<file path="src/rtl/diy_pkg.sv">
// Shared constants for the DIY mole scheduler: mode encodings, entry layout
// and default sizing.
package diy_pkg;

    localparam int unsigned DEPTH_DEF  = 16;
    localparam int unsigned ADDR_W_DEF = 23;
    localparam int unsigned LOC_W      = 3;
    localparam int unsigned ENTRY_W    = ADDR_W_DEF + LOC_W;

    localparam logic [ADDR_W_DEF-1:0] MIN_GAP_DEF = 23'h2000;

    localparam logic [1:0] MODE_IDLE   = 2'd0;
    localparam logic [1:0] MODE_RECORD = 2'd1;
    localparam logic [1:0] MODE_PLAY   = 2'd2;

endpackage

</file>
<file path="src/rtl/diy_mole_store.sv">
// Entry register file: synchronous write, asynchronous read. Contents are not
// reset; only entries below the scheduler's count are ever read meaningfully.
module diy_mole_store #(
    parameter int unsigned DEPTH = 16,
    parameter int unsigned WIDTH = 26
) (
    input  logic                     i_clk,
    input  logic                     i_we,
    input  logic [$clog2(DEPTH)-1:0] i_waddr,
    input  logic [WIDTH-1:0]         i_wdata,
    input  logic [$clog2(DEPTH)-1:0] i_raddr,
    output logic [WIDTH-1:0]         o_rdata
);

    logic [WIDTH-1:0] r_mem [DEPTH];

    always_ff @(posedge i_clk) begin
        if (i_we) begin
            r_mem[i_waddr] <= i_wdata;
        end
    end

    assign o_rdata = r_mem[i_raddr];

endmodule

</file>
<file path="src/rtl/diy_mole_scheduler.sv">
// Records stomped pad locations against music addresses in DIY mode and
// replays them as single-cycle mole requests when the music reaches them.
module diy_mole_scheduler
    import diy_pkg::*;
#(
    parameter int unsigned        DEPTH   = DEPTH_DEF,
    parameter int unsigned        ADDR_W  = ADDR_W_DEF,
    parameter logic [ADDR_W-1:0]  MIN_GAP = MIN_GAP_DEF
) (
    input  logic                     clk,
    input  logic                     reset,
    input  logic                     record_start,
    input  logic                     record_stop,
    input  logic                     play_start,
    input  logic                     stomp,
    input  logic [2:0]               stomp_location,
    input  logic [ADDR_W-1:0]        music_address,
    output logic                     request_mole,
    output logic [2:0]               mole_location,
    output logic [$clog2(DEPTH):0]   count,
    output logic                     full,
    output logic [1:0]               mode
);

    localparam int unsigned IDX_W = $clog2(DEPTH);
    localparam int unsigned CNT_W = IDX_W + 1;
    localparam int unsigned ENT_W = ADDR_W + LOC_W;

    localparam logic [CNT_W-1:0] CNT_FULL = CNT_W'(DEPTH);
    localparam logic [CNT_W-1:0] CNT_ONE  = CNT_W'(1);

    logic [1:0]        r_mode;
    logic [CNT_W-1:0]  r_count;
    logic [CNT_W-1:0]  r_rd_ptr;
    logic [ADDR_W-1:0] r_last_addr;
    logic              r_req;
    logic [2:0]        r_loc;

    logic [ENT_W-1:0]  w_wr_data;
    logic [ENT_W-1:0]  w_rd_entry;
    logic [ADDR_W-1:0] w_rd_addr;
    logic [2:0]        w_rd_loc;
    logic [ADDR_W:0]   w_gap_sum;
    logic              w_gap_ok;
    logic              w_accept;
    logic              w_match;
    logic [CNT_W-1:0]  w_rd_next;
    logic              w_stop_cmd;
    logic              w_play_cmd;

    always_comb begin
        w_wr_data  = {music_address, stomp_location};
        w_rd_addr  = w_rd_entry[ENT_W-1:LOC_W];
        w_rd_loc   = w_rd_entry[LOC_W-1:0];
        // One extra bit so last_addr + MIN_GAP near the top of the range
        // cannot wrap and falsely admit a stomp.
        w_gap_sum  = {1'b0, r_last_addr} + {1'b0, MIN_GAP};
        w_gap_ok   = (r_count == '0) || ({1'b0, music_address} >= w_gap_sum);
        w_accept   = (r_mode == MODE_RECORD) && stomp
                     && (r_count < CNT_FULL) && w_gap_ok;
        w_match    = (r_mode == MODE_PLAY) && (r_rd_ptr < r_count)
                     && (music_address >= w_rd_addr);
        w_rd_next  = r_rd_ptr + CNT_ONE;
        w_stop_cmd = record_stop && (r_mode == MODE_RECORD);
        w_play_cmd = play_start && (r_mode != MODE_RECORD);
    end

    diy_mole_store #(
        .DEPTH (DEPTH),
        .WIDTH (ENT_W)
    ) u_store (
        .i_clk   (clk),
        .i_we    (w_accept && !reset && !record_stop && !record_start && !w_play_cmd),
        .i_waddr (r_count[IDX_W-1:0]),
        .i_wdata (w_wr_data),
        .i_raddr (r_rd_ptr[IDX_W-1:0]),
        .o_rdata (w_rd_entry)
    );

    always_ff @(posedge clk) begin
        if (reset) begin
            r_mode      <= MODE_IDLE;
            r_count     <= '0;
            r_rd_ptr    <= '0;
            r_last_addr <= '0;
            r_req       <= 1'b0;
            r_loc       <= '0;
        end else begin
            r_req <= 1'b0;
            if (w_stop_cmd) begin
                r_mode <= MODE_IDLE;
            end else if (record_start) begin
                r_count <= '0;
                r_mode  <= MODE_RECORD;
            end else if (w_play_cmd) begin
                r_rd_ptr <= '0;
                r_mode   <= (r_count == '0) ? MODE_IDLE : MODE_PLAY;
            end else begin
                if (w_accept) begin
                    r_count     <= r_count + CNT_ONE;
                    r_last_addr <= music_address;
                end
                if (w_match) begin
                    r_req    <= 1'b1;
                    r_loc    <= w_rd_loc;
                    r_rd_ptr <= w_rd_next;
                    if (w_rd_next == r_count) begin
                        r_mode <= MODE_IDLE;
                    end
                end
            end
        end
    end

    assign request_mole  = r_req;
    assign mole_location = r_loc;
    assign count         = r_count;
    assign full          = (r_count == CNT_FULL);
    assign mode          = r_mode;

endmodule
</file>
<file path="config.mk">
export PLATFORM = asap7
export DESIGN_NAME = diy_mole_scheduler
export DESIGN_NICKNAME = d
export VERILOG_FILES = /design/src/rtl/diy_pkg.sv /design/src/rtl/diy_mole_store.sv /design/src/rtl/diy_mole_scheduler.sv
export SDC_FILE = /design/constraint.sdc
export NUM_CORES = 1
export LEC_CHECK = 0
export ABC_AREA = 0
export BUFFER_PORTS_ARGS = -buffer_cell BUFx2_ASAP7_75t_R
export CORE_UTILIZATION = 40
export CORNER = WC
export DETAILED_ROUTE_END_ITERATION = 10
export PLACE_DENSITY = 0.53
export SETUP_SLACK_MARGIN = 5.0
export SLEW_MARGIN = 20
export SYNTH_ARGS = -nofsm -noshare
export SYNTH_HDL_FRONTEND = slang
export SYNTH_HIERARCHICAL = 1
export SYNTH_MINIMUM_KEEP_SIZE = 0
export SYNTH_SLANG_ARGS = --single-unit
</file>
<file path="constraint.sdc">
# times in ps, capacitances in fF
create_clock -name clk -period 1890 [get_ports clk]
set_input_delay 378 -clock clk [delete_from_list [all_inputs] [get_ports clk]]
set_output_delay 378 -clock clk [all_outputs]
set_load 0.5 [all_outputs]
</file>
==> results.json, run 1 <==
{
  "cts_buffer_depth": 3,
  "m2Wirelength_um": 3350,
  "ys.flop_type": "DFFHQNx1",
  "yosysMostFrequentCell": "DFFHQNx1",
  "grt_busiest_layer": "M2",
  "tritoncts": "done",
  "die-height_um": 30.8,
  "synthesis.area_um2": 332,
  "final.period_utilization": 0.637,
  "num_io_pins": 44,
  "yosysTopAreaCell": "DFFHQNx1",
  "drt_iter0_markers": 655,
  "routed_wl_um": 7360,
  "setup_viol": 0,
  "cts.clk_slew.worst_paths_ps": 23,
  "synth_commonest_cells": "DFFHQNx1 (455), NAND2x1 (380), AO21x1 (306)",
  "worst_pin_slew_ps": 241,
  "antenna_cells": 0,
  "finalHoldViolCount": 0,
  "route.m3.wl_um": 3420,
  "setup_tns_ps": 0,
  "clock-sinks": 455,
  "first_pass_iters": 4,
  "post-route-min-period_ps": 1204,
  "die_w_um": 30.8,
  "grt_max_degree": 87,
  "synth.net_count": 2644,
  "post-dp-hpwl_um": 4280,
  "grt_pass1_wl_um": 10900,
  "postCtsSetupBuffers": 0,
  "worstSetupEndpointType": "flop",
  "clk_latency_ps": 144,
  "crit_type": "in -> reg",
  "gp_congestion": 0.551,
  "holdBufCountCts": 0,
  "cts_root_buf": "BUFx8",
  "cts_resized": 0,
  "wire_per_inst_um": 2.66,
  "required_ps": 2016,
  "drv_slew": 0,
  "ys_ff_latch": 455,
  "ys_seq_area_frac": 0.399,
  "slew_headroom": 0.246,
  "hold_path.class": "reg -> reg",
  "fp.dieArea_um2": 950,
  "cp_max_fo": 25,
  "grtUsagem4": 0.0131,
  "m4WireLength_um": 436,
  "ant_nets": 0,
  "num_vias": 21700,
  "m2_usage": 0.230,
  "crit_path_start_kind": "input port",
  "rsz0062_at_grt": "false",
  "fmax_mhz": 830,
  "grt_pass1_vias": 19200,
  "rows": 106,
  "arrival_ps": 1330,
  "fillers": 3939,
  "htree_levels": 1,
  "peakVddDrop_mv": 0.768,
  "power.density_mw_per_mm2": 1430,
  "fin_worst_skew_ps": 16.8,
  "initial_core_util": 0.404,
  "status": "complete, no violations",
  "synth_area_per_cell_um2": 0.127,
  "synth_cells": 2612,
  "m3_usage": 0.179,
  "max_cap_viol_count": 0,
  "port-buffer-count": 43,
  "design.core.area_um2": 824,
  "viasPerCell": 7.86,
  "cts_buffers": 27,
  "yosys_warnings": 33,
  "async_flop_share": 0,
  "nets": 2514,
  "synth_cell_types": 42,
  "globalRoute.totalOverflow": 0,
  "finalCoreUtilization": 0.407,
  "netlist.area_leader.share": 0.399,
  "layout-area-overhead-vs-synth_pct": 0.754,
  "drc": 0,
  "drive_above_1_share": 0.279,
  "track_usage": 0.0898,
  "p_leak_nw": 4250,
  "synth_area_leaders": "DFFHQNx1 (40%), NAND2x1 (10%), OA211x2 (8.7%)"
}
per-stage QoR:
step                      cell area [µm²]  setup slack (ps)  total power, mW  hold slack (ps)  cells
final                                 335               686            0.479             97.1   2767
after CTS                             333               679            0.481             97.9   2759
after floorplan                       332               879            0.304             95.0   2612
after global placement                322               547            0.311             97.4   2711
after detailed placement              322               539            0.311             96.8   2711
after global routing                  335               653            0.491             99.8   2767
routing by layer:
metal  vias up  share of wire
M7           -              0
M3         847           0.47
M6           0              0
M2       12400           0.45
M1        8457              -
M5           0          0.020
M4          80          0.059
power by group:
| part | internal (mW) | switching (mW) | leakage (nW) |
|---|---|---|---|
| Combinational | 0.0338 | 0.0242 | 2530 |
| Clock | 0.0950 | 0.0797 | 238 |
| Sequential | 0.237 | 0.00534 | 1490 |
| Total | 0.365 | 0.109 | 4250 |
cell usage in the layout (no fill, tap or decap), types with 10 or more instances in the layout:
cell type / Yosys / layout
AO22x1: 13 / 13
OR3x1: 21 / 21
AND2x2: 45 / 45
NOR2x1: 300 / 300
OA211x2: 247 / 247
XOR2x2: 16 / 16
BUFx2: 121 / 66
OA21x2: 144 / 144
BUFx3: 55 / 10
OR2x2: 11 / 11
MAJx2: 11 / 11
XNOR2x2: 10 / 10
NAND2x1: 380 / 380
INVx1: 265 / 263
AND3x1: 15 / 15
OA33x2: 52 / 52
DFFHQNx1: 455 / 455
AO21x1: 306 / 306
BUFx16f: 0 / 26
critical path: stages:
cell and delay [ps]:
BUFx2 65, OA22x2 61, AND4x1 48, AO211x2 42
AO221x1 48, AO22x1 43, AO221x1 57, AO21x1 36
AND4x1 100, AND3x1 77, AND3x1 69, BUFx3 53
BUFx4f 41, BUFx2 106, NOR2x1 40, AO21x1 40
sequential cells by signal, summed over array words and instances, names as in the netlist:
signal and cells:
u_store/r_mem 416, r_last_addr 23, count 5, r_rd_ptr 5
mole_location 3, mode 2, request_mole 1
final timing paths:
check	start	endpoint	slack [ps]	cells after the start
setup / recovery	music_address[3]	u_store/r_mem[11][16]$_DFFE_PP_	686	16
hold reg to reg	u_store/r_mem[12][11]$_DFFE_PP_	u_store/r_mem[12][11]$_DFFE_PP_	97	2
setup reg to reg	r_rd_ptr[1]$_SDFFE_PP0P_	mole_location[0]$_SDFFE_PP0P_	689	15
hold / removal	u_store/r_mem[12][11]$_DFFE_PP_	u_store/r_mem[12][11]$_DFFE_PP_	97	2
cells by family (layout without fill, tap and decap cells):
logic type,count (synthesis),count (layout),share of synthesized area
DFF,455,455,0.399
and+or+nand+nor,806,806,0.217
adders and majority gates,11,11,0.00434
xor gates and xnor gates,27,27,0.0131
AOI/OAI and AO/OA,798,798,0.257
buffers and inverters,515,404,0.109
area by class of cell:
class,instances,area [µm²],area share
multi-input combinational,1642,163,0.488
sequential,455,133,0.396
inverter,268,11.9,0.0354
clock buffer,43,10.9,0.0326
timing repair buffer,88,7.96,0.0238
tap,266,7.76,0.0232
clock inverter,5,0.408,0.00122
No activity file was read; power rests on OpenSTA's default activity.
==> inputs of run 2 (changes only) <==
PLACE_DENSITY = 0.55   (was 0.53)
clock period = 1090 ps   (was 1890 ps; I/O delays follow)
==> run 2 against run 1 <==
Against the previous run: wire length down 2.5%; die area stayed put; cell area rose by 0.88%; final cell count increased by 1.2%; sequential share of layout area shrank 0.35 points; via count down 0.90%; worst setup slack got worse by 550 ps; combinational power increased by 74%; largest cell class unchanged.
==> results.json, run 2 (same netlist as run 1, synthesis figures left out) <==
{
  "nets": 2546,
  "post-dp-hpwl_um": 4380,
  "final.period_utilization": 0.876,
  "peakVddDrop_mv": 1.28,
  "regMostFlops": "u_store/r_mem",
  "slew_headroom": 0.232,
  "clock-sinks": 455,
  "p_seq_frac": 0.510,
  "drc": 0,
  "p_switching_mw": 0.189,
  "antenna_cells": 0,
  "crit_path_start_kind": "flop",
  "pwr-share-comb": 0.127,
  "routed.top_layer": "M5",
  "p_total_mw": 0.826,
  "drv_slew": 0,
  "cts_resized": 0,
  "largest_register_ffs": 416,
  "r2r-end": "mole_location[0]$_SDFFE_PP0P_",
  "route.m3.wl_um": 3490,
  "design.core.area_um2": 824,
  "globalRoute.totalOverflow": 0,
  "grt_max_degree": 106,
  "postCtsSetupBuffers": 0,
  "final_common_cell": "DFFHQNx1",
  "setup_tns_ps": 0,
  "grt_pass1_vias": 19400,
  "required_ps": 1217,
  "max_cap_viol_count": 0,
  "cts.clk_slew.worst_paths_ps": 25,
  "arrival_ps": 1081,
  "power.density_mw_per_mm2": 2440,
  "reg_top3": "u_store/r_mem: 416 flops, r_last_addr: 23 flops",
  "final_cell_mix": "DFFHQNx1 (455), NAND2x1 (380), AO21x1 (306)",
  "worstHoldStart": "u_store/r_mem[12][20]$_DFFE_PP_",
  "r2r_start": "r_rd_ptr[1]$_SDFFE_PP0P_",
  "min_to": "u_store/r_mem[12][20]$_DFFE_PP_",
  "layout-area-overhead-vs-synth_pct": 1.64,
  "fillers": 3953,
  "grt_pass1_wl_um": 10800,
  "initial_core_util": 0.404,
  "htree_levels": 1,
  "rows": 106,
  "cts_buffer_depth": 3,
  "m4WireLength_um": 417,
  "holdPathStages": 2,
  "p_leak_nw": 4330,
  "worstSetupEndpointType": "flop",
  "worst_pin_slew_ps": 246,
  "ant_nets": 0,
  "drive_above_1_share": 0.288,
  "clk_latency_ps": 147,
  "drt_iter0_markers": 648,
  "gp_congestion": 0.559,
  "routed_wl_um": 7170,
  "first_pass_iters": 4,
  "m2Wirelength_um": 3170,
  "num_io_pins": 44,
  "die_w_um": 30.8,
  "post-route-min-period_ps": 955,
  "tritoncts": "done",
  "pwr-share-clk": 0.363,
  "setup_viol": 0,
  "fin_cells": 2799,
  "die-height_um": 30.8,
  "hold_path.class": "reg -> reg",
  "fp.dieArea_um2": 950,
  "track_usage": 0.0882,
  "port-buffer-count": 43,
  "cts_buffers": 27,
  "multi_input_comb_area_um2": 163,
  "fmax_mhz": 1050,
  "dp_cells": 2749,
  "status": "complete, no violations",
  "rsz0062_at_grt": "false",
  "finalCoreUtilization": 0.410,
  "internal_power_mw": 0.633,
  "cp_max_fo": 56,
  "finalHoldViolCount": 0,
  "p_sw_frac": 0.229,
  "wire_per_inst_um": 2.56,
  "cts_root_buf": "BUFx8",
  "regToRegSetupSlack_ps": 135,
  "fin_worst_skew_ps": 19.7,
  "num_vias": 21600,
  "ff2ff_path_depth": 15,
  "holdBufCountCts": 0,
  "crit_type": "reg -> reg",
  "viasPerCell": 7.70,
  "register_area_um2": 133
}
==> run 2: changes by cell type in the layout (fill, tap and decap cells not counted), moves of 2 or more <==
| cell | before | now |
|---|---|---|
| BUFx10 | 7 | 3 |
| BUFx6f | 1 | 19 |
| BUFx12f | 0 | 2 |
| BUFx16f | 26 | 24 |
| BUFx2 | 66 | 87 |
==> run 2: area by class of cell <==
type	count	share of cell area
multi-input combinational	1642	0.483
sequential	455	0.393
inverter	268	0.0351
timing repair buffer	120	0.0326
clock buffer	44	0.0321
tap	266	0.0230
clock inverter	4	0.00108
==> run 2: per-layer routing <==
| metal | GRT usage | up-vias |
|---|---|---|
| M6 | 0 | 0 |
| M1 | - | 8520 |
| M3 | 0.185 | 854 |
| M5 | 0.00893 | 0 |
| M4 | 0.0122 | 73 |
| M7 | 0 | - |
| M2 | 0.220 | 12100 |
==> run 2: stage by stage <==
step                      hold slack [ps]  instance area, µm²  worst slack, ps
final                                97.5                 338              135
after global routing                  100                 338              106
after CTS                            97.7                 337              135
after detailed placement             96.8                 326              106
after global placement               97.4                 326              106
after floorplan                      95.0                 332              197
==> run 2: how the worst max path moves through the flow <==
| stage | cells past startpoint | from | slack [ps] | end |
|---|---|---|---|---|
| 2_1_floorplan | 18 | r_rd_ptr[0]$_SDFFE_PP0P_ | 197 | mole_location[0]$_SDFFE_PP0P_ |
| 6_report | 15 | r_rd_ptr[1]$_SDFFE_PP0P_ | 135 | mole_location[0]$_SDFFE_PP0P_ |
| 3_3_place_gp | 14 | music_address[13] | 106 | u_store/r_mem[6][6]$_DFFE_PP_ |
| 5_1_grt | 15 | r_rd_ptr[1]$_SDFFE_PP0P_ | 106 | mole_location[2]$_SDFFE_PP0P_ |
| 3_5_place_dp | 14 | music_address[13] | 106 | u_store/r_mem[6][3]$_DFFE_PP_ |
| 4_1_cts | 15 | r_rd_ptr[1]$_SDFFE_PP0P_ | 135 | mole_location[2]$_SDFFE_PP0P_ |
==> run 2: worst max-delay path, cell delays in order (launching register included) <==
cell	delay, ps
DFFHQNx1	124
INVx4	84
BUFx6f	87
NAND2x1	25
OA211x2	59
OA33x2	61
AND2x2	33
INVx1	25
OA211x2	50
INVx1	14
OR4x1	55
OA211x2	55
OA21x2	57
OR4x1	96
NAND2x1	26
OA211x2	42
==> run 2: power groups by stage <==
stage               clock network, mW  registers, mW  logic, mW
global route                    0.316          0.421      0.110
global placement                    0          0.434      0.104
finish                          0.300          0.421      0.105
floorplan                           0          0.433     0.0920
detailed placement                  0          0.434      0.104
CTS                             0.304          0.421      0.105
==> inputs of run 3 (changes only) <==
CORE_UTILIZATION = 45   (was 40)
PLACE_DENSITY = 0.61   (was 0.55)
==> run 3 against run 2 <==
Against the previous run: critical path depth down 1; sequential share of layout area increased by 0.11 points; power shrank 0.37%; final cell count shrank 0.54%; flip-flop and latch count did not move; non-clock buffer count is 2 higher; clock skew is 2.2 ps lower; maximum frequency fell by 3.1%; critical path type unchanged.
==> results.json, run 3 (same netlist as run 1, synthesis figures left out) <==
{
  "gp_congestion": 0.549,
  "grt_pass1_vias": 19300,
  "setup_viol": 0,
  "endpoint": "mole_location[0]$_SDFFE_PP0P_",
  "num_io_pins": 44,
  "ff2ff_path_depth": 14,
  "required_ps": 1208,
  "clk_latency_ps": 144,
  "final.period_utilization": 0.904,
  "post-route-worst-setup-slack_ps": 105,
  "finalHoldViolCount": 0,
  "htree_levels": 1,
  "status": "complete, no violations",
  "setup_tns_ps": 0,
  "dp_cells": 2738,
  "cts_buffers": 27,
  "reg_top3": "u_store/r_mem: 416 flops, r_last_addr: 23 flops",
  "ant_nets": 0,
  "tritoncts": "done",
  "drt_iter0_markers": 468,
  "critPathLaunch": "r_rd_ptr[1]$_SDFFE_PP0P_",
  "holdBufCountCts": 0,
  "grt_max_degree": 106,
  "post-route-min-period_ps": 985,
  "layout-area-overhead-vs-synth_pct": 1.37,
  "fp.dieArea_um2": 851,
  "r2r_start": "r_rd_ptr[1]$_SDFFE_PP0P_",
  "cp_max_fo": 30,
  "viasPerCell": 7.86,
  "rsz0062_at_grt": "false",
  "clock-sinks": 455,
  "nets": 2548,
  "dp_slack_ps": 103,
  "max_cap_viol_count": 0,
  "rows": 100,
  "final_cell_mix": "DFFHQNx1 (455), NAND2x1 (380), AO21x1 (306)",
  "cts.clk_slew.worst_paths_ps": 24,
  "crit_path_start_kind": "flop",
  "postCtsSetupBuffers": 0,
  "die-height_um": 29.2,
  "cts_buffer_depth": 3,
  "port-buffer-count": 43,
  "drc": 0,
  "first_pass_iters": 5,
  "post-dp-hpwl_um": 4260,
  "antenna_cells": 0,
  "worst_pin_slew_ps": 244,
  "cts_root_buf": "BUFx8",
  "track_usage": 0.0948,
  "fillers": 3558,
  "grt_pass1_wl_um": 10500,
  "p_leak_nw": 4300,
  "worstSetupEndpointType": "flop",
  "peakVddDrop_mv": 1.80,
  "slew_headroom": 0.238,
  "largest_register_ffs": 416,
  "hold_path.class": "reg -> reg",
  "final_common_cell": "DFFHQNx1",
  "routed_wl_um": 6950,
  "globalRoute.totalOverflow": 0,
  "num_vias": 21900,
  "cts_resized": 0,
  "fin_cells": 2784,
  "design.core.area_um2": 732,
  "regToRegSetupSlack_ps": 105,
  "initial_core_util": 0.454,
  "p_total_mw": 0.823,
  "r2r-end": "mole_location[0]$_SDFFE_PP0P_",
  "fin_worst_skew_ps": 17.5,
  "fmax_mhz": 1010,
  "drv_slew": 0,
  "power.density_mw_per_mm2": 2440,
  "wire_per_inst_um": 2.49,
  "arrival_ps": 1103,
  "regMostFlops": "u_store/r_mem",
  "drive_above_1_share": 0.288,
  "crit_type": "reg -> reg",
  "die_w_um": 29.2
}
-- run 3: worst min path at each step --
stage	cells past startpoint	end	slack, ps	from
CTS	2	u_store/r_mem[12][5]$_DFFE_PP_	98	u_store/r_mem[12][5]$_DFFE_PP_
global placement	2	u_store/r_mem[12][16]$_DFFE_PP_	97	u_store/r_mem[12][16]$_DFFE_PP_
detailed placement	2	u_store/r_mem[4][2]$_DFFE_PP_	97	u_store/r_mem[4][2]$_DFFE_PP_
global route	2	u_store/r_mem[12][19]$_DFFE_PP_	99	u_store/r_mem[12][19]$_DFFE_PP_
finish	2	u_store/r_mem[8][12]$_DFFE_PP_	98	u_store/r_mem[8][12]$_DFFE_PP_
floorplan	2	u_store/r_mem[4][21]$_DFFE_PP_	95	u_store/r_mem[4][21]$_DFFE_PP_
-- run 3: per-layer routing --
metal	up-vias	routed length, µm	GRT usage	share of wire
M7	-	0	0	0
M6	0	0	0	0
M5	0	113	0.0113	0.016
M4	83	519	0.0144	0.075
M3	968	3320	0.192	0.48
M2	12300	3000	0.242	0.43
M1	8522	-	-	-
-- run 3: power breakdown --
group | total, mW | internal [mW] | switching [mW]
Clock | 0.298 | 0.162 | 0.136
Sequential | 0.421 | 0.410 | 0.00935
Combinational | 0.103 | 0.0591 | 0.0417
-- run 3: critical path, stage by stage (launching register included) --
cell      delay (ps)
DFFHQNx1         123
INVx4             78
BUFx2            130
NAND2x1           26
OA211x2           61
OA33x2            64
AND2x2            37
OA222x2           48
OA31x2            42
OA222x2           46
OA211x2           56
OA21x2            56
OR4x1             97
NAND2x1           29
OA211x2           43
-- run 3: per-stage QoR --
stage / utilization / cell area [µm²] / hold slack (ps)
after CTS: 0.460 / 337 / 97.7
after detailed placement: 0.445 / 326 / 97.0
after global placement: 0.444 / 325 / 97.5
after global routing: 0.460 / 337 / 99.4
final: 0.460 / 337 / 97.8
after floorplan: - / 332 / 95.0
-- run 3: area by class of cell --
class / instances / area (µm²) / area share
inverters: 268 / 11.9 / 0.0352
multi-input cells: 1642 / 163 / 0.485
repair buffers: 122 / 10.7 / 0.0316
clock buffers: 40 / 10.6 / 0.0315
flip-flops and latches: 455 / 133 / 0.394
clock inverters: 6 / 0.467 / 0.00138
well taps: 251 / 7.32 / 0.0217
